Note: the PDK is modified. The flow below ran on ASAP7 with modified .lib files, in which the cells' delays, pin capacitances and power were randomly rescaled. The results are therefore not those of the original ASAP7. The other PDK files (.lef, .gds, wire RC) are unchanged.

==> src/rtl/r_fwft_stage_if.sv <==
// Read-side FIFO port plus the outgoing valid/ready stream of the FWFT stage.
// The slave modport is the stage itself; master is whatever surrounds it.
interface r_fwft_stage_if #(
  parameter int DATA_WIDTH = 8
);
  logic                  r_empty_i;
  logic                  r_en_o;
  logic [DATA_WIDTH-1:0] r_data_i;
  logic [DATA_WIDTH-1:0] m_data_o;
  logic                  m_valid_o;
  logic                  m_ready_i;
  logic [1:0]            level_o;

  modport slave (
    input  r_empty_i,
    input  r_data_i,
    input  m_ready_i,
    output r_en_o,
    output m_data_o,
    output m_valid_o,
    output level_o
  );

  modport master (
    output r_empty_i,
    output r_data_i,
    output m_ready_i,
    input  r_en_o,
    input  m_data_o,
    input  m_valid_o,
    input  level_o
  );
endinterface

==> src/rtl/r_fwft_stage.sv <==
// First-word-fall-through output stage: head + skid buffer in front of a
// RAM read port with one cycle of read latency.
module r_fwft_stage #(
  parameter int DATA_WIDTH = 8
) (
  input  logic           clk_r_i,
  input  logic           rst_r_ni,
  r_fwft_stage_if.slave  bus
);

  logic [DATA_WIDTH-1:0] head_q, head_d;
  logic [DATA_WIDTH-1:0] skid_q, skid_d;
  logic                  head_valid_q, head_valid_d;
  logic                  skid_valid_q, skid_valid_d;
  logic                  in_flight_q;

  logic [1:0] level;
  logic [1:0] credit_used;
  logic       pop;
  logic       fetch;

  assign level       = {1'b0, head_valid_q} + {1'b0, skid_valid_q};
  assign credit_used = level + {1'b0, in_flight_q};
  assign pop         = head_valid_q & bus.m_ready_i;

  // A pop this cycle frees a slot in time for data fetched now, so it also grants credit.
  assign fetch = rst_r_ni & ~bus.r_empty_i & ((credit_used < 2'd2) | pop);

  assign bus.r_en_o    = fetch;
  assign bus.m_data_o  = head_q;
  assign bus.m_valid_o = head_valid_q;
  assign bus.level_o   = level;

  always_comb begin
    head_d       = head_q;
    skid_d       = skid_q;
    head_valid_d = head_valid_q;
    skid_valid_d = skid_valid_q;
    if (in_flight_q) begin
      if (!head_valid_q || (pop && !skid_valid_q)) begin
        head_d       = bus.r_data_i;
        head_valid_d = 1'b1;
      end else if (!pop) begin
        skid_d       = bus.r_data_i;
        skid_valid_d = 1'b1;
      end else begin
        head_d = skid_q;
        skid_d = bus.r_data_i;
      end
    end else if (pop) begin
      if (skid_valid_q) begin
        head_d       = skid_q;
        skid_valid_d = 1'b0;
      end else begin
        head_valid_d = 1'b0;
      end
    end
  end

  always_ff @(posedge clk_r_i or negedge rst_r_ni) begin
    if (!rst_r_ni) begin
      head_q       <= '0;
      skid_q       <= '0;
      head_valid_q <= 1'b0;
      skid_valid_q <= 1'b0;
      in_flight_q  <= 1'b0;
    end else begin
      head_q       <= head_d;
      skid_q       <= skid_d;
      head_valid_q <= head_valid_d;
      skid_valid_q <= skid_valid_d;
      in_flight_q  <= fetch;
    end
  end

endmodule

==> src/flat_wrapper.sv <==
// flat-port wrapper written by rule: the top's interface ports become plain ports
module r_fwft_stage_flat 
#(
  parameter int DATA_WIDTH = 8
)
  (clk_r_i, rst_r_ni, bus_r_empty_i, bus_r_data_i, bus_m_ready_i, bus_r_en_o, bus_m_data_o, bus_m_valid_o, bus_level_o);
  r_fwft_stage_if #(.DATA_WIDTH(DATA_WIDTH)) bus_i ();
  input  logic clk_r_i;
  input  logic rst_r_ni;
  input wire logic [$bits(bus_i.r_empty_i)-1:0] bus_r_empty_i;
  input wire logic [$bits(bus_i.r_data_i)-1:0] bus_r_data_i;
  input wire logic [$bits(bus_i.m_ready_i)-1:0] bus_m_ready_i;
  output wire logic [$bits(bus_i.r_en_o)-1:0] bus_r_en_o;
  output wire logic [$bits(bus_i.m_data_o)-1:0] bus_m_data_o;
  output wire logic [$bits(bus_i.m_valid_o)-1:0] bus_m_valid_o;
  output wire logic [$bits(bus_i.level_o)-1:0] bus_level_o;
  assign bus_i.r_empty_i = bus_r_empty_i;
  assign bus_i.r_data_i = bus_r_data_i;
  assign bus_i.m_ready_i = bus_m_ready_i;
  assign bus_r_en_o = bus_i.r_en_o;
  assign bus_m_data_o = bus_i.m_data_o;
  assign bus_m_valid_o = bus_i.m_valid_o;
  assign bus_level_o = bus_i.level_o;
  r_fwft_stage #(.DATA_WIDTH(DATA_WIDTH)) u_core (.clk_r_i(clk_r_i), .rst_r_ni(rst_r_ni), .bus(bus_i));
endmodule
==> config.mk <==
export PLATFORM = asap7
export DESIGN_NAME = r_fwft_stage_flat
export DESIGN_NICKNAME = d
export VERILOG_FILES = /design/src/rtl/r_fwft_stage_if.sv /design/src/rtl/r_fwft_stage.sv /design/src/flat_wrapper.sv
export SDC_FILE = /design/constraint.sdc
export NUM_CORES = 1
export LEC_CHECK = 0
export BC_NLDM_LIB_FILES = /design/modified/asap7sc7p5t_AO_RVT_FF_nldm_211120.lib /design/modified/asap7sc7p5t_INVBUF_RVT_FF_nldm_220122.lib /design/modified/asap7sc7p5t_OA_RVT_FF_nldm_211120.lib /design/modified/asap7sc7p5t_SIMPLE_RVT_FF_nldm_211120.lib /design/modified/asap7sc7p5t_SEQ_RVT_FF_nldm_220123.lib
export CORE_ASPECT_RATIO = 1.25
export CORE_MARGIN = 1.2
export CORE_UTILIZATION = 60
export CORNER = BC
export CTS_BUF_LIST = BUFx4_ASAP7_75t_R
export DETAILED_ROUTE_END_ITERATION = 10
export DONT_BUFFER_PORTS = 1
export PLACE_DENSITY = 0.78
export SLEW_MARGIN = 20
export SYNTH_ARGS = -nofsm -noshare
export SYNTH_HDL_FRONTEND = slang
export SYNTH_SLANG_ARGS = --single-unit
==> constraint.sdc <==
# times in ps, capacitances in fF
create_clock -name clk_r_i -period 270 [get_ports clk_r_i]
set_input_delay 67.5 -clock clk_r_i [delete_from_list [all_inputs] [get_ports clk_r_i]]
set_output_delay 67.5 -clock clk_r_i [all_outputs]
set_load 0.5 [all_outputs]
==> asap7_excerpts/config.mk <==
# Excerpt of asap7/config.mk
# A value set with ?= is a default, which the design's own settings replace.
export DONT_USE_CELLS          = *x1p*_ASAP7* *xp*_ASAP7*
export DONT_USE_CELLS          += SDF* ICG*
export IO_PLACER_H             ?= M4
export IO_PLACER_V             ?= M5
export MIN_ROUTING_LAYER       ?= M2
export MIN_CLK_ROUTING_LAYER   ?= M4
export MAX_ROUTING_LAYER       ?= M7
==> asap7_excerpts/tech.lef <==
# Excerpt of asap7/lef/asap7_tech_1x_201209.lef
LAYER M1
  TYPE ROUTING ;
  DIRECTION VERTICAL ;
  PITCH 0.036 ;
  WIDTH 0.018 ;
END M1
LAYER M2
  TYPE ROUTING ;
  DIRECTION HORIZONTAL ;
  WIDTH 0.018 ;
  PITCH 0.045 0.036 ;
END M2
LAYER M3
  TYPE ROUTING ;
  DIRECTION VERTICAL ;
  PITCH 0.036 ;
  WIDTH 0.018 ;
END M3
LAYER M4
  TYPE ROUTING ;
  DIRECTION HORIZONTAL ;
  PITCH 0.048 ;
  WIDTH 0.024 ;
END M4
LAYER M5
  TYPE ROUTING ;
  DIRECTION VERTICAL ;
  PITCH 0.048 ;
  WIDTH 0.024 ;
END M5
LAYER M6
  TYPE ROUTING ;
  DIRECTION HORIZONTAL ;
  PITCH 0.064 ;
  WIDTH 0.032 ;
END M6
LAYER M7
  TYPE ROUTING ;
  DIRECTION VERTICAL ;
  PITCH 0.064 ;
  WIDTH 0.032 ;
  TYPE ROUTING ;
  DIRECTION VERTICAL ;
END M7
# Excerpt of asap7/lef/asap7sc7p5t_28_R_1x_220121a.lef
SITE asap7sc7p5t
  CLASS CORE ;
  SIZE 0.054 BY 0.270 ;
END asap7sc7p5t
==> asap7_excerpts/setRC.tcl <==
# Excerpt of asap7/setRC.tcl
# kohm/um and fF/um, for estimates until the routed wires are extracted.
set_layer_rc -layer M2 -resistance 4.62311E-02 -capacitance 1.84542E-01
set_layer_rc -layer M3 -resistance 3.63251E-02 -capacitance 1.53955E-01
set_layer_rc -layer M4 -resistance 2.03083E-02 -capacitance 1.89434E-01
set_layer_rc -layer M5 -resistance 1.93005E-02 -capacitance 1.71593E-01
set_layer_rc -layer M6 -resistance 1.18619E-02 -capacitance 1.76146E-01
set_layer_rc -layer M7 -resistance 1.25311E-02 -capacitance 1.47030E-01
set_wire_rc -signal -resistance 3.23151E-02 -capacitance 1.73323E-01
set_wire_rc -clock -resistance 5.13971E-02 -capacitance 1.44549E-01
==> asap7_excerpts/modified/cells.lib <==
/* modified .lib: these are not the original PDK's values */
/* An excerpt, not the whole library; the values are the modified ones that the flow read. It holds,
   for a selection of cell families, the type with the most total area after synthesis of the first
   run. It also covers part of the worst setup path after layout of the first run. Delay tables are
   given for some arcs of that path, cut to the rows and columns near its slews and loads. Further
   tables are examples, with their first few index points only. Units and nominal conditions, the
   same in each file, are given once. Everything else is left out. */
/* /design/modified/asap7sc7p5t_AO_RVT_FF_nldm_211120.lib (modified) */
library (asap7sc7p5t_AO_RVT_FF_nldm_211120) {
  delay_model : table_lookup;
  capacitive_load_unit (1,ff);
  leakage_power_unit : "1pW";
  time_unit : "1ps";
  voltage_unit : "1V";
  nom_voltage : 0.77;
  lu_table_template (delay_template_7x7_x1) {
    variable_1 : input_net_transition;
    variable_2 : total_output_net_capacitance;
  }
  power_lut_template (power_template_7x7_x1) {
    variable_1 : input_transition_time;
    variable_2 : total_output_net_capacitance;
  }
  cell (AOI211x1_ASAP7_75t_R) {
    area : 0.17496;
    leakage_power () {
      value : 45.4548;
    }
    pin (Y) {
      direction : output;
      function : "(!A1 * !B * !C) + (!A2 * !B * !C)";
      max_capacitance : 46.08;
      timing () {
        related_pin : "A1";
        timing_sense : negative_unate;
        timing_type : combinational;
        cell_rise (delay_template_7x7_x1) {
          index_1 ("5, 10");
          index_2 ("0.72, 1.44");
          values ( \
            "11.0706, 14.2394", \
            "12.279, 15.4623" \
          );
        }
      }
      internal_power () {
        related_pin : "C";
        when : "(!A1 * !A2 * !B)";
        rise_power (power_template_7x7_x1) {
          index_1 ("5, 10");
          index_2 ("0.72, 1.44, 2.88");
          values ( \
            "0.238907, 0.243073, 0.246825", \
            "0.233578, 0.236407, 0.240274" \
          );
        }
      }
    }
    pin (A1) {
      direction : input;
      capacitance : 1.16303;
    }
    pin (A2) {
      direction : input;
      capacitance : 1.26619;
    }
    pin (B) {
      direction : input;
      capacitance : 1.23834;
    }
    pin (C) {
      direction : input;
      capacitance : 1.34579;
    }
  }
}
/* /design/modified/asap7sc7p5t_INVBUF_RVT_FF_nldm_220122.lib (modified) */
library (asap7sc7p5t_INVBUF_RVT_FF_nldm_211120) {
  lu_table_template (delay_template_7x7_x1) {
    variable_1 : input_net_transition;
    variable_2 : total_output_net_capacitance;
  }
  cell (BUFx12f_ASAP7_75t_R) {
    area : 0.26244;
    leakage_power () {
      value : 574.046;
    }
    pin (Y) {
      direction : output;
      function : "A";
      max_capacitance : 368.64;
    }
    pin (A) {
      direction : input;
      capacitance : 2.57573;
    }
  }
  cell (BUFx3_ASAP7_75t_R) {
    area : 0.08748;
    pin (Y) {
      direction : output;
      function : "A";
      max_capacitance : 92.16;
      timing () {
        related_pin : "A";
        timing_sense : positive_unate;
        timing_type : combinational;
        cell_rise (delay_template_7x7_x1) {
          index_1 ("10, 20, 40");
          index_2 ("1.44, 2.88");
          values ( \
            "14.8344, 16.6987", \
            "17.8828, 19.7693", \
            "21.9186, 23.8752" \
          );
        }
      }
    }
    pin (A) {
      direction : input;
      capacitance : 0.686578;
    }
  }
  cell (BUFx6f_ASAP7_75t_R) {
    area : 0.1458;
    pin (Y) {
      direction : output;
      function : "A";
      max_capacitance : 184.32;
      timing () {
        related_pin : "A";
        timing_sense : positive_unate;
        timing_type : combinational;
        cell_fall (delay_template_7x7_x1) {
          index_1 ("40, 80");
          index_2 ("11.52, 23.04, 46.08");
          values ( \
            "28.7314, 34.3294, 44.8393", \
            "36.1411, 41.935, 52.4835" \
          );
        }
      }
    }
    pin (A) {
      direction : input;
      capacitance : 1.31983;
    }
  }
  cell (INVx1_ASAP7_75t_R) {
    area : 0.04374;
    leakage_power () {
      value : 31.3116;
    }
    pin (Y) {
      direction : output;
      function : "!A";
      max_capacitance : 46.08;
      timing () {
        related_pin : "A";
        timing_sense : negative_unate;
        timing_type : combinational;
        cell_rise (delay_template_7x7_x1) {
          index_1 ("5, 10");
          index_2 ("0.72, 1.44, 2.88");
          values ( \
            "5.61139, 7.74504, 11.9231", \
            "7.20825, 9.56193, 13.7211" \
          );
        }
      }
    }
    pin (A) {
      direction : input;
      capacitance : 0.663205;
    }
  }
}
/* /design/modified/asap7sc7p5t_OA_RVT_FF_nldm_211120.lib (modified) */
library (asap7sc7p5t_OA_RVT_FF_nldm_211120) {
  lu_table_template (delay_template_7x7_x1) {
    variable_1 : input_net_transition;
    variable_2 : total_output_net_capacitance;
  }
  power_lut_template (power_template_7x7_x1) {
    variable_1 : input_transition_time;
    variable_2 : total_output_net_capacitance;
  }
  cell (OA211x2_ASAP7_75t_R) {
    area : 0.11664;
    leakage_power () {
      value : 121.956;
    }
    pin (Y) {
      direction : output;
      function : "(A1 * B * C) + (A2 * B * C)";
      max_capacitance : 92.16;
      timing () {
        related_pin : "A1";
        timing_sense : positive_unate;
        timing_type : combinational;
        cell_rise (delay_template_7x7_x1) {
          index_1 ("5, 10, 20");
          index_2 ("1.44, 2.88");
          values ( \
            "18.5846, 21.3538", \
            "19.9476, 22.6248", \
            "22.5716, 25.3139" \
          );
        }
      }
      internal_power () {
        related_pin : "C";
        when : "(!A1 * A2 * B)";
        rise_power (power_template_7x7_x1) {
          index_1 ("5, 10, 20");
          index_2 ("1.44, 2.88");
          values ( \
            "0.278152, 0.285423", \
            "0.275572, 0.282598", \
            "0.272371, 0.278306" \
          );
        }
      }
    }
    pin (A1) {
      direction : input;
      capacitance : 0.757632;
    }
    pin (A2) {
      direction : input;
      capacitance : 0.798587;
    }
    pin (B) {
      direction : input;
      capacitance : 0.611824;
    }
    pin (C) {
      direction : input;
      capacitance : 0.626165;
    }
  }
}
/* /design/modified/asap7sc7p5t_SIMPLE_RVT_FF_nldm_211120.lib (modified) */
library (asap7sc7p5t_SIMPLE_RVT_FF_nldm_250407) {
  lu_table_template (delay_template_7x7) {
    variable_1 : input_net_transition;
    variable_2 : total_output_net_capacitance;
  }
  cell (AND4x1_ASAP7_75t_R) {
    area : 0.10206;
    cell_leakage_power : 58.415;
    leakage_power () {
      value : 58.415;
    }
    pin (Y) {
      direction : output;
      function : "(A * B * C * D)";
      max_capacitance : 46.08;
      timing () {
        related_pin : "A";
        timing_sense : positive_unate;
        timing_type : combinational;
        cell_rise (delay_template_7x7) {
          index_1 ("5, 10, 20");
          index_2 ("0.72, 1.44, 2.88");
          values ( \
            "18.0826, 20.8236, 25.4248", \
            "19.1823, 21.9221, 26.5118", \
            "21.6439, 24.3713, 28.9472" \
          );
        }
      }
    }
    pin (A) {
      direction : input;
      capacitance : 0.76938;
    }
    pin (B) {
      direction : input;
      capacitance : 0.718215;
    }
    pin (C) {
      direction : input;
      capacitance : 0.71617;
    }
    pin (D) {
      direction : input;
      capacitance : 0.737166;
    }
  }
  cell (NAND2x1_ASAP7_75t_R) {
    area : 0.08748;
    cell_leakage_power : 87.6274;
    leakage_power () {
      value : 87.6274;
    }
    pin (Y) {
      direction : output;
      function : "(!A) + (!B)";
      max_capacitance : 46.08;
      timing () {
        related_pin : "A";
        timing_sense : negative_unate;
        timing_type : combinational;
        cell_rise (delay_template_7x7) {
          index_1 ("5, 10, 20");
          index_2 ("0.72, 1.44, 2.88");
          values ( \
            "9.53858, 12.0014, 16.7886", \
            "11.5546, 14.0321, 18.852", \
            "15.122, 18.0698, 23.0797" \
          );
        }
      }
    }
    pin (A) {
      direction : input;
      capacitance : 1.10056;
    }
    pin (B) {
      direction : input;
      capacitance : 1.10216;
    }
  }
  cell (NOR2x2_ASAP7_75t_R) {
    area : 0.1458;
    cell_leakage_power : 94.5007;
    leakage_power () {
      value : 94.5007;
    }
    pin (Y) {
      direction : output;
      function : "(!A * !B)";
      max_capacitance : 92.16;
      timing () {
        related_pin : "B";
        timing_sense : negative_unate;
        timing_type : combinational;
        cell_rise (delay_template_7x7) {
          index_1 ("10, 20, 40");
          index_2 ("1.44, 2.88");
          values ( \
            "11.8938, 15.2314", \
            "14.7195, 19.1406", \
            "18.5113, 24.2424" \
          );
        }
      }
    }
    pin (A) {
      direction : input;
      capacitance : 2.78297;
    }
    pin (B) {
      direction : input;
      capacitance : 2.93909;
    }
  }
  cell (OR2x2_ASAP7_75t_R) {
    area : 0.08748;
    cell_leakage_power : 131.363;
    leakage_power () {
      value : 131.363;
    }
    pin (Y) {
      direction : output;
      function : "(A) + (B)";
      max_capacitance : 92.16;
      timing () {
        related_pin : "A";
        timing_sense : positive_unate;
        timing_type : combinational;
        cell_rise (delay_template_7x7) {
          index_1 ("5, 10");
          index_2 ("1.44, 2.88, 5.76");
          values ( \
            "19.4258, 22.629, 28.2759", \
            "21.5484, 24.7433, 30.4006" \
          );
        }
      }
    }
    pin (A) {
      direction : input;
      capacitance : 0.67746;
    }
    pin (B) {
      direction : input;
      capacitance : 0.67501;
    }
  }
  cell (TIEHIx1_ASAP7_75t_R) {
    area : 0.04374;
    cell_leakage_power : 0.769713;
    leakage_power () {
      value : 0.769713;
    }
    pin (H) {
      direction : output;
      function : "1";
    }
  }
  cell (XOR2x2_ASAP7_75t_R) {
    area : 0.16038;
    cell_leakage_power : 167.183;
    leakage_power () {
      value : 167.183;
    }
    pin (Y) {
      direction : output;
      function : "(A * !B) + (!A * B)";
      max_capacitance : 92.16;
      timing () {
        related_pin : "A";
        timing_sense : non_unate;
        timing_type : combinational;
        cell_rise (delay_template_7x7) {
          index_1 ("5, 10, 20");
          index_2 ("1.44, 2.88");
          values ( \
            "29.808, 33.1441", \
            "31.7015, 35.0429", \
            "34.9945, 38.3386" \
          );
        }
      }
    }
    pin (A) {
      direction : input;
      capacitance : 1.37424;
    }
    pin (B) {
      direction : input;
      capacitance : 1.4928;
    }
  }
}
/* /design/modified/asap7sc7p5t_SEQ_RVT_FF_nldm_220123.lib (modified) */
library (asap7sc7p5t_SEQ_RVT_FF_nldm_220123) {
  lu_table_template (delay_template_7x7) {
    variable_1 : input_net_transition;
    variable_2 : total_output_net_capacitance;
  }
  power_lut_template (passive_power_template_7x1) {
    variable_1 : input_transition_time;
  }
  cell (DFFASRHQNx1_ASAP7_75t_R) {
    area : 0.37908;
    leakage_power () {
      value : 255.499;
    }
    pin (QN) {
      direction : output;
      function : "IQN";
      max_capacitance : 46.08;
      timing () {
        related_pin : "CLK";
        timing_sense : non_unate;
        timing_type : rising_edge;
        cell_fall (delay_template_7x7) {
          index_1 ("10, 20");
          index_2 ("2.88, 5.76, 11.52");
          values ( \
            "81.6177, 97.8931, 124.148", \
            "86.3575, 102.634, 128.884" \
          );
        }
      }
    }
    pin (CLK) {
      direction : input;
      capacitance : 0.538373;
      internal_power () {
        when : "(!D * !RESETN * !SETN * !QN)";
        rise_power (passive_power_template_7x1) {
          index_1 ("5, 10, 20");
          values ( \
            "0.364605, 0.359329, 0.354219" \
          );
        }
      }
    }
    pin (D) {
      direction : input;
      capacitance : 0.667069;
    }
    pin (RESETN) {
      direction : input;
      capacitance : 0.859113;
    }
    pin (SETN) {
      direction : input;
      capacitance : 1.24597;
    }
    ff (IQN,IQNN) {
      clear : "!SETN";
      clocked_on : "CLK";
      next_state : "!D";
      preset : "!RESETN";
    }
  }
}
The following results are with the modified .lib, not the original.
Word-level counts from Yosys, hierarchy flattened. Cells that the tools add are included.

Reduce and logical (&&, ||, !) cells: 11. Order comparisons: 1. Eq/ne operators: 4. Add/subtract/negate cells: 2. Bitwise operators: 6. Mux-type cells: 13.

Operator list (number): two-way mux 8 bit (5); AND reduction 3 bit (3); two-way mux 1 bit (8); != test 2 bit, second input constant (4); nonzero test 2 bit (3); bitwise AND 1 bit (3); adder 1 x 1 -> 2 bit (1); adder 2 x 1 -> 2 bit (1); logical NOT 1 bit (2); < comparator 2 bit, second input constant (1); NOT 1 bit (2); AND reduction 2 bit (1); logical AND 1 bit (1); logical OR 1 bit (1); bitwise OR 1 bit (1).

Input bits: 12. Logic and storage cells: 42. Bits in registers: 19.

Longest topological paths before layout. Gate-level depths: netlist of the first run.

Depth after elaboration: 5. Mapped depth: 5. Gate-level depth less buffers: 3.

Worst setup path after synthesis of the first run. No wires, ideal clock.

Kind: reg-to-output. Start point: register u_core.head_valid_q (netlist: u_core.bus.m_valid_o). End point: output bus_level_o[0]. Setup slack: 40.1 ps. Arrival: 162.4 ps. Stages on the path, launching flop included: 4. Buffers on the path: 2. Required time: 202.5 ps. Path through: DFFASRHQNx1 BUFx12f BUFx2 XOR2x2.

Longest elaborated chain between the ends: 1.

RTL lines: start: declaration (line r_fwft_stage.sv:13) `logic head_valid_q, head_valid_d;`; start signal: assignment (line r_fwft_stage.sv:70) `head_valid_q <= head_valid_d;`; adder 1 x 1 -> 2 bit (line r_fwft_stage.sv:22) `assign level = {1'b0, head_valid_q} + {1'b0, skid_valid_q};`; end: declaration (line flat_wrapper.sv:16) `output wire logic [$bits(bus_i.level_o)-1:0] bus_level_o;`.

No other way between the ends.

Final worst setup path of the first run.
Start point: register u_core.skid_valid_q. End point: output bus_level_o[1].

Longest elaborated chain between the ends: 1.

RTL lines: start: declaration (line r_fwft_stage.sv:14) `logic skid_valid_q, skid_valid_d;`; start signal: assignment (line r_fwft_stage.sv:71) `skid_valid_q <= skid_valid_d;`; adder 1 x 1 -> 2 bit (line r_fwft_stage.sv:22).

No other way between the ends.

The excerpt's cells in the synthesized netlist of the first run.
Cells by type: DFFASRHQNx1 (number 19, area 7.203 um^2); AOI211x1 (number 7, area 1.225 um^2); OA211x2 (number 8, area 0.933 um^2); INVx1 (number 17, area 0.744 um^2); AND4x1 (number 7, area 0.714 um^2); NAND2x1 (number 8, area 0.700 um^2); BUFx12f (number 2, area 0.525 um^2); BUFx3 (number 2, area 0.175 um^2); XOR2x2 (number 1, area 0.160 um^2); NOR2x2 (number 1, area 0.146 um^2); OR2x2 (number 1, area 0.087 um^2); TIEHIx1 (number 1, area 0.044 um^2); types not in the excerpt (10) (number 25, area 2.522 um^2); total (number 99, area 15.178 um^2).

Worst setup path after layout of the first run, arc by arc. Loads are pin plus wire capacitance. Wire resistance can move a delay away from a plain table lookup.

Kind: reg-to-output. Clock arrival at the launching flip-flop: 43.0 ps.

Arc by arc: DFFASRHQNx1 (pins CLK->QN, edges rise->fall, input wire delay 0.0 ps, input slew 17.7 ps, load 3.51 fF, cell delay 88.6 ps); BUFx6f (pins A->Y, edges fall->fall, input wire delay 0.5 ps, input slew 52.1 ps, load 11.56 fF, cell delay 30.3 ps); NOR2x2 (pins B->Y, edges fall->rise, input wire delay 1.7 ps, input slew 18.1 ps, load 2.36 fF, cell delay 16.8 ps); BUFx3 (pins A->Y, edges rise->rise, input wire delay 0.1 ps, input slew 21.3 ps, load 0.66 fF, cell delay 17.1 ps).

Arrival: 198.2 ps. Required time: 202.5 ps. Setup slack: 4.3 ps.

The following results are with the modified .lib, not the original.
==> results by group, run 1 <==
Setup path
  • Top delay family on crit path: flip-flops
  • Crit-path cells: BUFx6f > NOR2x2 > BUFx3
  • Crit start category: flip-flop
  • Data arrival, critical path: 198 ps
  • CP endpoint kind: output port
  • Worst-path fanout max: 8
  • CP max stage delay: 89 ps
  • WP data required: 203 ps
  • Buf+Inv Stages, Crit Path: 2
  • Setup CP Type: flip-flop to output port
  • CP max stage cell: DFFASRHQNx1

Routing
  • First-pass iteration count of the detailed router: 3
  • WL/cell: 1.61 um
  • M3 Routed Length: 128 um
  • M4 WL: 21 um
  • 1st-iter DRT viols: 7
  • WL final: 262 um
  • Total number of vias: 980
  • Via density: 6.01
  • Detail Route Antenna Nets: 0
  • DRC viols: 0
  • M2 wire length: 95 um

STA
  • Maximum clock frequency: 3760 MHz
  • Final hold slack: 12.3 ps
  • Fin crit period: 266 ps
  • Max Slew Vio Count: 0
  • Final setup fails: 0
  • Worst Max-Slew Pin Slew: 71.8 ps
  • Final Hold Fails: 0
  • Headroom to the max-slew limit: 77.6%
  • Tcrit/Tclk final: 98.4%
  • RSZ-0062 raised after global routing: no
  • Setup TNS: 0 ps
  • Skew final: 1.64 ps
  • PnR worst setup slack: 4.27 ps

Synthesis
  • Most area-consuming cells after synthesis: DFFASRHQNx1 47%, AOI211x1 8.1%, OA211x2 6.1%
  • Post-synthesis cell count: 99
  • Post-synth top area cell: DFFASRHQNx1
  • Seq/Total Area, Yosys: 47.5%
  • Synth warn: 1
  • Cell variety after synth: 22
  • Syn avg cell area: 0.153 um2
  • Seq cells post-synth: 19
  • Area share of the largest cell type after synthesis: 47.5%
  • Netlist Area Pre-Place: 15.2 um2

Finish
  • Layout cell share with drive strength beyond 1: 30.1%
  • Nets: 136
  • Ant. Diodes: 0
  • Post-route cell area: 17.6 um2
  • P&R area growth vs syn: 15.8%

Power
  • Leak Pwr: 8.83 nW
  • Maximum VDD drop: 10.8 mV
  • Sequential Power Share: 44.9%
  • Clock share of power: 11.9%
  • Internal power: 0.328 mW
  • PwrDens: 29,700 mW/mm2
  • Net Switching: 0.194 mW
  • Switching share of power: 37.2%
  • Combinational share of power: 43.2%

Global routing
  • GRT Total Usage: 5.94%
  • GRT overflow: 0
  • First-pass GRT wire length: 436 um
  • Largest net degree at the start of global routing: 20
  • Vias in the first global route: 941

Place
  • Post-DP HPWL: 196 um
  • Post-Place Setup Slack: 44.4 ps
  • GPL Wtd Cong: 0.472
  • Placed cell area: 16.7 um2
  • IO Port Bufs: 0

Clock network
  • TritonCTS clock tree: built
  • CTS root buffer: BUFx4
  • Clk sink count: 19
  • Clock Tree Buf Depth: 2
  • CTS H-Tree Depth: 1
  • Clock Latency Late Sink: 43 ps
  • Worst-path clk slew: 18 ps
  • Inserted Clock Buffers: 3

Floorplan
  • Initial core utilization: 63.5%
  • Die width: 6.90 um
  • Ports: 24
  • Die ar.: 55.3 um2
  • FP Rows: 20
  • CORE AREA: 23.9 um2
  • Die Y: 8.02 um

Flow run
  • Max cap viols: 0

Worst hold path
  • Worst hold path type: primary input to flip-flop

Outcome
  • Status: complete, no violations
## synthesized netlist by cell type
cell         number
DFFASRHQNx1      19
INVx1            17
OA21x2            9
NAND2x1           8
OA211x2           8
AND4x1            7
AOI211x1          7
AO21x1            3
OAI21x1           3
AND2x2            2
BUFx12f           2
BUFx2             2
BUFx3             2
INVx2             2
AND3x1            1
AO211x2           1
AO221x1           1
NOR2x1            1
NOR2x2            1
OR2x2             1
TIEHIx1           1
XOR2x2            1
## cell families after synthesis
logic type | synth area share (%)
DFF | 47.5
and+or+nand+nor | 13.2
xor gates and xnor gates | 1.06
other | 0.288
buffers and inverters | 11.2
AOI/OAI and AO/OA | 26.8
## area by class of cell
cell class	instances	area, um2
clock buffer	4	0.408
fill	128	6.34
inverter	19	0.875
multi-input combinational	54	6.23
sequential	19	7.20
tap	40	1.17
tie	19	0.831
timing repair buffer	8	0.860
## sequential cells by signal, summed over array words and instances (netlist names)
| name | flops |
|---|---|
| u_core.bus.m_data_o | 8 |
| u_core.bus.m_valid_o | 1 |
| u_core.skid_q | 8 |
| u_core.in_flight_q | 1 |
| u_core.skid_valid_q | 1 |
## worst register-to-register path: cells and delay by family, from the launching register on
| family | cells | stage delay (ps) |
|---|---|---|
| compound gates | 2 | 65 |
| buf+inv | 1 | 31 |
| flops | 1 | 89 |
| simple gates | 1 | 24 |
## cell usage in the layout (no fill, tap or decap)
master	synthesis	final
INVx2	2	1
BUFx4	0	4
XOR2x2	1	1
OA211x2	8	8
DFFASRHQNx1	19	19
OR2x2	1	1
BUFx3	2	4
NAND2x1	8	8
NOR2x1	1	1
OA21x2	9	9
BUFx6f	0	3
OAI21x1	3	3
AO21x1	3	3
AO221x1	1	1
AOI211x1	7	7
INVx1	17	17
AND4x1	7	7
AND2x2	2	2
INVx3	0	1
BUFx2	2	1
AND3x1	1	1
AO211x2	1	1
NOR2x2	1	1
TIEHIx1	1	19
## power groups by stage
stage | Clock, mW | Sequential (mW) | Combinational [mW]
after floorplan | 0 | 0.233 | 0.205
after global placement | 0 | 0.235 | 0.205
after detailed placement | 0 | 0.237 | 0.206
after CTS | 0.0631 | 0.233 | 0.224
after global routing | 0.0654 | 0.236 | 0.238
final | 0.0622 | 0.234 | 0.226
## what timing repair did
| item | 4_1_cts | 5_1_grt |
|---|---|---|
| resized for setup | 1 | 1 |
| endpoints found under the hold margin | 19 | 0 |
| setup buffers | 3 | 0 |
| pin swaps | 0 | 0 |
| endpoints found under the setup margin | 1 | 2 |
| hold buffers | 1 | 0 |
## metrics by stage
| step | cells | total power [mW] | utilization [%] |
|---|---|---|---|
| floorplan | 117 | 0.438 | - |
| global placement | 155 | 0.440 | 69.8 |
| detailed placement | 155 | 0.443 | 69.8 |
| CTS | 163 | 0.520 | 73.2 |
| global route | 163 | 0.539 | 73.5 |
| finish | 163 | 0.522 | 73.5 |
## metal layers
layer,vias up,share of wire [%],GRT usage [%]
M7,-,0,0
M6,0,0,0
M5,0,6.1,2.68
M4,17,8.0,2.57
M3,50,49,11.6
M2,549,36,12.3
M1,364,-,-
## path summary, 6_finish.rpt
kind / slack (ps) / depth (start not counted) / endpoint / from
worst max register to register: 42 / 4 / u_core.skid_q[4] / u_core.skid_valid_q
min in group asynchronous: 15 / 1 / u_core.bus.m_data_o[6] / rst_r_ni
worst min register to register: 71 / 1 / u_core.bus.m_data_o[7] / u_core.bus.m_data_o[7]
worst max-delay path: 4 / 3 / bus_level_o[1] / u_core.skid_valid_q
worst min-delay path: 12 / 1 / u_core.in_flight_q / rst_r_ni
max in group asynchronous: 238 / 1 / u_core.skid_q[7] / rst_r_ni
Power figures use the tool's default switching activity.
==> inputs of run 2 (changes only) <==
==> constraint.sdc (replaced) <==
# times in ps, capacitances in fF
create_clock -name clk_r_i -period 250 [get_ports clk_r_i]
set_input_delay 62.5 -clock clk_r_i [delete_from_list [all_inputs] [get_ports clk_r_i]]
set_output_delay 62.5 -clock clk_r_i [all_outputs]
set_load 0.5 [all_outputs]
The following results are with the modified .lib, not the original.
==> results by group, run 2 (synthesized netlist as in run 1, its figures left out) <==
Outcome
  • Status: finished with violations (was complete, no violations)
  • Failing checks: negative setup slack

Power
  • Leak Pwr: 9.49 nW (was 8.83 nW)
  • PwrDens: 32,000 mW/mm2 (was 29,700 mW/mm2)
  • Maximum VDD drop: 10.8 mV (about the same)

STA
  • Max Slew Vio Count: 0 (unchanged)
  • Final hold slack: 8.38 ps (was 12.3 ps)
  • RSZ-0062 raised after global routing: yes (was no)
  • Headroom to the max-slew limit: 76.7% (was 77.6%)
  • Tcrit/Tclk final: 102%
  • Worst Max-Slew Pin Slew: 74.5 ps (was 71.8 ps)
  • Skew final: 2.57 ps (was 1.64 ps)
  • Maximum clock frequency: 3930 MHz
  • Final Hold Fails: 0 (unchanged)
  • Fin crit period: 254 ps
  • Final setup fails: 2 (was 0)
  • PnR worst setup slack: -4.48 ps (was 4.27 ps)

Global routing
  • Largest net degree at the start of global routing: 20 (unchanged)
  • Vias in the first global route: 998 (was 941)
  • GRT overflow: 0 (unchanged)
  • First-pass GRT wire length: 464 um (was 436 um)
  • GRT Total Usage: 6.33% (was 5.94%)

Floorplan
  • Ports: 24 (unchanged)
  • Die width: 6.90 um (unchanged)
  • Initial core utilization: 63.5% (unchanged)
  • Die ar.: 55.3 um2 (unchanged)
  • FP Rows: 20 (unchanged)
  • CORE AREA: 23.9 um2 (unchanged)
  • Die Y: 8.02 um (unchanged)

Clock network
  • CTS H-Tree Depth: 1 (unchanged)
  • TritonCTS clock tree: built (unchanged)
  • Clock Tree Buf Depth: 2 (unchanged)
  • Worst-path clk slew: 18 ps (about the same)
  • CTS root buffer: BUFx4 (unchanged)
  • Inserted Clock Buffers: 3 (unchanged)
  • Clk sink count: 19 (unchanged)
  • Clock Latency Late Sink: 44 ps (was 43 ps)

Place
  • Post-DP HPWL: 200 um (was 196 um)
  • Post-Place Setup Slack: 30.8 ps (was 44.4 ps)
  • GPL Wtd Cong: 0.463 (was 0.472)
  • Placed cell area: 16.7 um2 (about the same)
  • IO Port Bufs: 0 (unchanged)

Routing
  • WL/cell: 1.60 um (was 1.61 um)
  • Detail Route Antenna Nets: 0 (unchanged)
  • DRC viols: 0 (unchanged)
  • M4 WL: 26 um (was 21 um)
  • 1st-iter DRT viols: 11 (was 7)
  • First-pass iteration count of the detailed router: 3 (unchanged)
  • M3 Routed Length: 137 um (was 128 um)
  • WL final: 274 um (was 262 um)
  • M2 wire length: 92 um (was 95 um)
  • Max Used Layer: M5 (unchanged)
  • Total number of vias: 1,007 (was 980)
  • Via density: 5.89 (was 6.01)

Finish
  • Commonest non-fill, non-tap cells in the layout: 19 x DFFASRHQNx1, 19 x TIEHIx1, 17 x INVx1, 13 x BUFx3, 9 x OA21x2 (was 19 x DFFASRHQNx1, 19 x TIEHIx1, 17 x INVx1, 9 x OA21x2)
  • Ant. Diodes: 0 (unchanged)
  • Post-route cell area: 18.2 um2 (was 17.6 um2)
  • Layout cell share with drive strength beyond 1: 34.4% (was 30.1%)
  • Final core utilization: 76.1% (was 73.5%)
  • P&R area growth vs syn: 19.9% (was 15.8%)
  • Nets: 144 (was 136)

Setup path
  • Crit start category: flip-flop (unchanged)
  • CP endpoint kind: output port (unchanged)
  • Data arrival, critical path: 192 ps (was 198 ps)
  • Worst-path fanout max: 7 (was 8)
  • WP data required: 188 ps (was 203 ps)
  • Setup CP Type: flip-flop to output port (unchanged)

Worst hold path
  • Worst hold path type: primary input to flip-flop (unchanged)

Flow run
  • Max cap viols: 0 (unchanged)
[run 2: cell count changes in the layout (fill, tap and decap cells not counted), sizes merged]
cell,delta
BUF,+8
[run 2: cell type report]
type	count	area, um2
Clock buffer	4	0.408
Fill cell	109	5.72
Inverter	19	0.860
Multi-Input combinational cell	54	6.23
Sequential cell	19	7.20
Tap cell	40	1.17
Tie cell	19	0.831
Timing Repair Buffer	16	1.50
[run 2: worst paths after layout]
| check | start | end | slack, ps | cells after the start |
|---|---|---|---|---|
| setup / recovery | u_core.skid_valid_q | bus_r_en_o | -4 | 4 |
| hold / removal | rst_r_ni | u_core.in_flight_q | 8 | 1 |
| setup reg to reg | u_core.bus.m_valid_o | u_core.skid_q[4] | 17 | 5 |
| hold reg to reg | u_core.bus.m_data_o[7] | u_core.bus.m_data_o[7] | 71 | 1 |
| min in group asynchronous | rst_r_ni | u_core.bus.m_data_o[3] | 9 | 1 |
| max in group asynchronous | rst_r_ni | u_core.bus.m_data_o[7] | 223 | 1 |
[run 2: per-stage QoR]
stage	TNS [ps]	instances	total power [mW]
2_1_floorplan	0	117	0.473
3_3_place_gp	0	156	0.477
3_5_place_dp	0	156	0.481
4_1_cts	-8.87	170	0.583
5_1_grt	-26.9	171	0.605
6_report	-7.35	171	0.583
[run 2: timing repair]
action / CTS / global route
hold buffers: 1 / 0
pin swaps: 3 / 0
gates resized for setup: 5 / 0
setup buffers: 9 / 1
hold endpoints to repair: 19 / 0
endpoints found under the setup margin: 2 / 3
[run 2: power by group]
group / internal, mW / leakage (nW) / switching, mW
logic: 0.127 / 6.07 / 0.140
registers: 0.211 / 3.08 / 0.0381
clock network: 0.0317 / 0.335 / 0.0351
total: 0.370 / 9.49 / 0.213
[run 2: worst max-delay path: stages, from the launching register on]
cell and delay [ps]:
DFFASRHQNx1 74, BUFx6f 21, AO21x1 17, AO21x1 16, AND3x1 19
[run 2: metal layers]
layer / GRT usage [%] / vias to the layer above
M1: - / 380
M2: 13.2 / 538
M3: 12.6 / 72
M4: 2.27 / 17
M5: 2.83 / 0
M6: 0 / 0
M7: 0 / -
==> inputs of run 3 (changes only) <==
--- a/config.mk
+++ b/config.mk
@@ -14,6 +14,7 @@
 export DETAILED_ROUTE_END_ITERATION = 10
 export DONT_BUFFER_PORTS = 1
 export PLACE_DENSITY = 0.78
+export SKIP_CTS_REPAIR_TIMING = 1
 export SLEW_MARGIN = 20
 export SYNTH_ARGS = -nofsm -noshare
 export SYNTH_HDL_FRONTEND = slang
The following results are with the modified .lib, not the original.
==> results by group, run 3 (synthesized netlist as in run 1, its figures left out) <==
Routing
  • 1st-iter DRT viols: 20 (was 11)
  • DRC viols: 0 (unchanged)
  • Detail Route Antenna Nets: 0 (unchanged)
  • Via density: 6.00 (was 5.89)
  • WL/cell: 1.63 um (was 1.60 um)
  • First-pass iteration count of the detailed router: 3 (unchanged)
  • WL final: 282 um (was 274 um)
  • Total number of vias: 1,038 (was 1,007)

Setup path
  • Worst R2R Start: u_core.bus.m_valid_o (unchanged)
  • CP endpoint kind: output port (unchanged)
  • Worst-path fanout max: 8 (was 7)
  • Data arrival, critical path: 193 ps (was 192 ps)
  • Crit path top cell by count: AO21x1 (unchanged)
  • Crit path launch: u_core.skid_valid_q (unchanged)
  • WP data required: 188 ps (about the same)
  • CP max stage cell: DFFASRHQNx1 (unchanged)
  • CP max stage delay: 75 ps (was 74 ps)
  • Setup CP Type: flip-flop to output port (unchanged)
  • Crit start category: flip-flop (unchanged)
  • Crit-path cells: BUFx6f > AO21x1 > AO21x1 > AND3x1 (unchanged)

Global routing
  • Largest net degree at the start of global routing: 21 (was 20)
  • GRT Total Usage: 6.01% (was 6.33%)
  • GRT overflow: 0 (unchanged)
  • Vias in the first global route: 953 (was 998)
  • First-pass GRT wire length: 441 um (was 464 um)

Clock network
  • TritonCTS clock tree: built (unchanged)
  • CTS root buffer: BUFx4 (unchanged)
  • Inserted Clock Buffers: 3 (unchanged)
  • Worst-path clk slew: 18 ps (about the same)
  • Clock Latency Late Sink: 44 ps (about the same)
  • Clock Tree Buf Depth: 2 (unchanged)
  • Clk sink count: 19 (unchanged)
  • CTS H-Tree Depth: 1 (unchanged)

STA
  • Headroom to the max-slew limit: 77.1% (was 76.7%)
  • Maximum clock frequency: 3910 MHz (was 3930 MHz)
  • Max Slew Vio Count: 0 (unchanged)
  • Final setup fails: 3 (was 2)
  • Final Hold Fails: 0 (unchanged)
  • Skew final: 2.41 ps (was 2.57 ps)
  • Setup TNS: -9.44 ps (was -7.35 ps)
  • Tcrit/Tclk final: 102% (about the same)
  • PnR worst setup slack: -5.52 ps (was -4.48 ps)
  • Fin crit period: 256 ps (was 254 ps)
  • RSZ-0062 raised after global routing: yes (unchanged)
  • Final hold slack: 7.74 ps (was 8.38 ps)
  • Worst Max-Slew Pin Slew: 73.3 ps (was 74.5 ps)

Finish
  • P&R area growth vs syn: 21.0% (was 19.9%)
  • Post-route cell area: 18.4 um2 (was 18.2 um2)
  • Nets: 146 (was 144)
  • Ant. Diodes: 0 (unchanged)
  • Layout cell share with drive strength beyond 1: 35.3% (was 34.4%)
  • Fin cells: 173 (was 171)
  • Commonest non-fill, non-tap cells in the layout: 19 x DFFASRHQNx1, 19 x TIEHIx1, 17 x INVx1, 15 x BUFx3, 9 x OA21x2 (was 19 x DFFASRHQNx1, 19 x TIEHIx1, 17 x INVx1, 13 x BUFx3, 9 x OA21x2)

Floorplan
  • Die Y: 8.02 um (unchanged)
  • Ports: 24 (unchanged)
  • Initial core utilization: 63.5% (unchanged)
  • Die ar.: 55.3 um2 (unchanged)
  • Die width: 6.90 um (unchanged)
  • CORE AREA: 23.9 um2 (unchanged)
  • FP Rows: 20 (unchanged)

Worst hold path
  • Worst hold path type: primary input to flip-flop (unchanged)
  • HP Start: rst_r_ni (unchanged)

Outcome
  • Failing checks: negative setup slack (unchanged)
  • Status: finished with violations (unchanged)

Power
  • Maximum VDD drop: 11.3 mV (was 10.8 mV)
  • Leak Pwr: 9.74 nW (was 9.49 nW)
  • PwrDens: 32,000 mW/mm2 (about the same)

Place
  • Placed Instances: 156 (unchanged)
  • Post-Place Setup Slack: 30.8 ps (unchanged)
  • GPL Wtd Cong: 0.463 (unchanged)
  • IO Port Bufs: 0 (unchanged)
  • Post-DP HPWL: 200 um (unchanged)
  • Placed cell area: 16.7 um2 (unchanged)

Flow run
  • Max cap viols: 0 (unchanged)
-- run 3: final timing paths --
| path | endpoint | slack (ps) | cells after the start |
|---|---|---|---|
| hold reg to reg | u_core.bus.m_data_o[7] | 71 | 1 |
| setup reg to reg | u_core.skid_q[0] | 18 | 5 |
| hold / removal | u_core.in_flight_q | 8 | 1 |
| setup / recovery | bus_r_en_o | -6 | 4 |
| min in group asynchronous | u_core.bus.m_data_o[3] | 9 | 1 |
| max in group asynchronous | u_core.bus.m_data_o[7] | 223 | 1 |
-- run 3: per-layer routing --
metal	GRT usage, %	wire [um]	vias up
M1	-	-	384
M2	12.6	93	548
M3	11.7	139	89
M4	2.20	30	17
M5	2.91	18	0
M6	0	0	0
M7	0	0	-
-- run 3: per-stage QoR --
step / power, mW / utilization, %
after floorplan: 0.473 / -
after global placement: 0.477 / 69.9
after detailed placement: 0.481 / 69.9
after CTS: 0.546 / 71.6
after global routing: 0.608 / 76.8
final: 0.588 / 76.8
-- run 3: worst max-delay path: cells and delay by family (launching register included) --
family	cells	cell delay [ps]
buffers and inverters	1	22
AOI/OAI and AO/OA	2	33
DFF	1	75
and+or+nand+nor	1	19
-- run 3: power breakdown --
| group | total, mW | internal, mW | switching [mW] |
|---|---|---|---|
| Sequential | 0.250 | 0.211 | 0.0382 |
| Clock | 0.0678 | 0.0317 | 0.0361 |
| Combinational | 0.270 | 0.129 | 0.142 |
| Total | 0.588 | 0.372 | 0.216 |
-- run 3: area by class of cell --
cell class | count | area, um2
fillers | 110 | 5.54
clock buffers | 4 | 0.408
multi-input cells | 54 | 6.23
flip-flops and latches | 19 | 7.20
well taps | 40 | 1.17
inverters | 19 | 0.860
tie cells | 19 | 0.831
repair buffers | 18 | 1.68
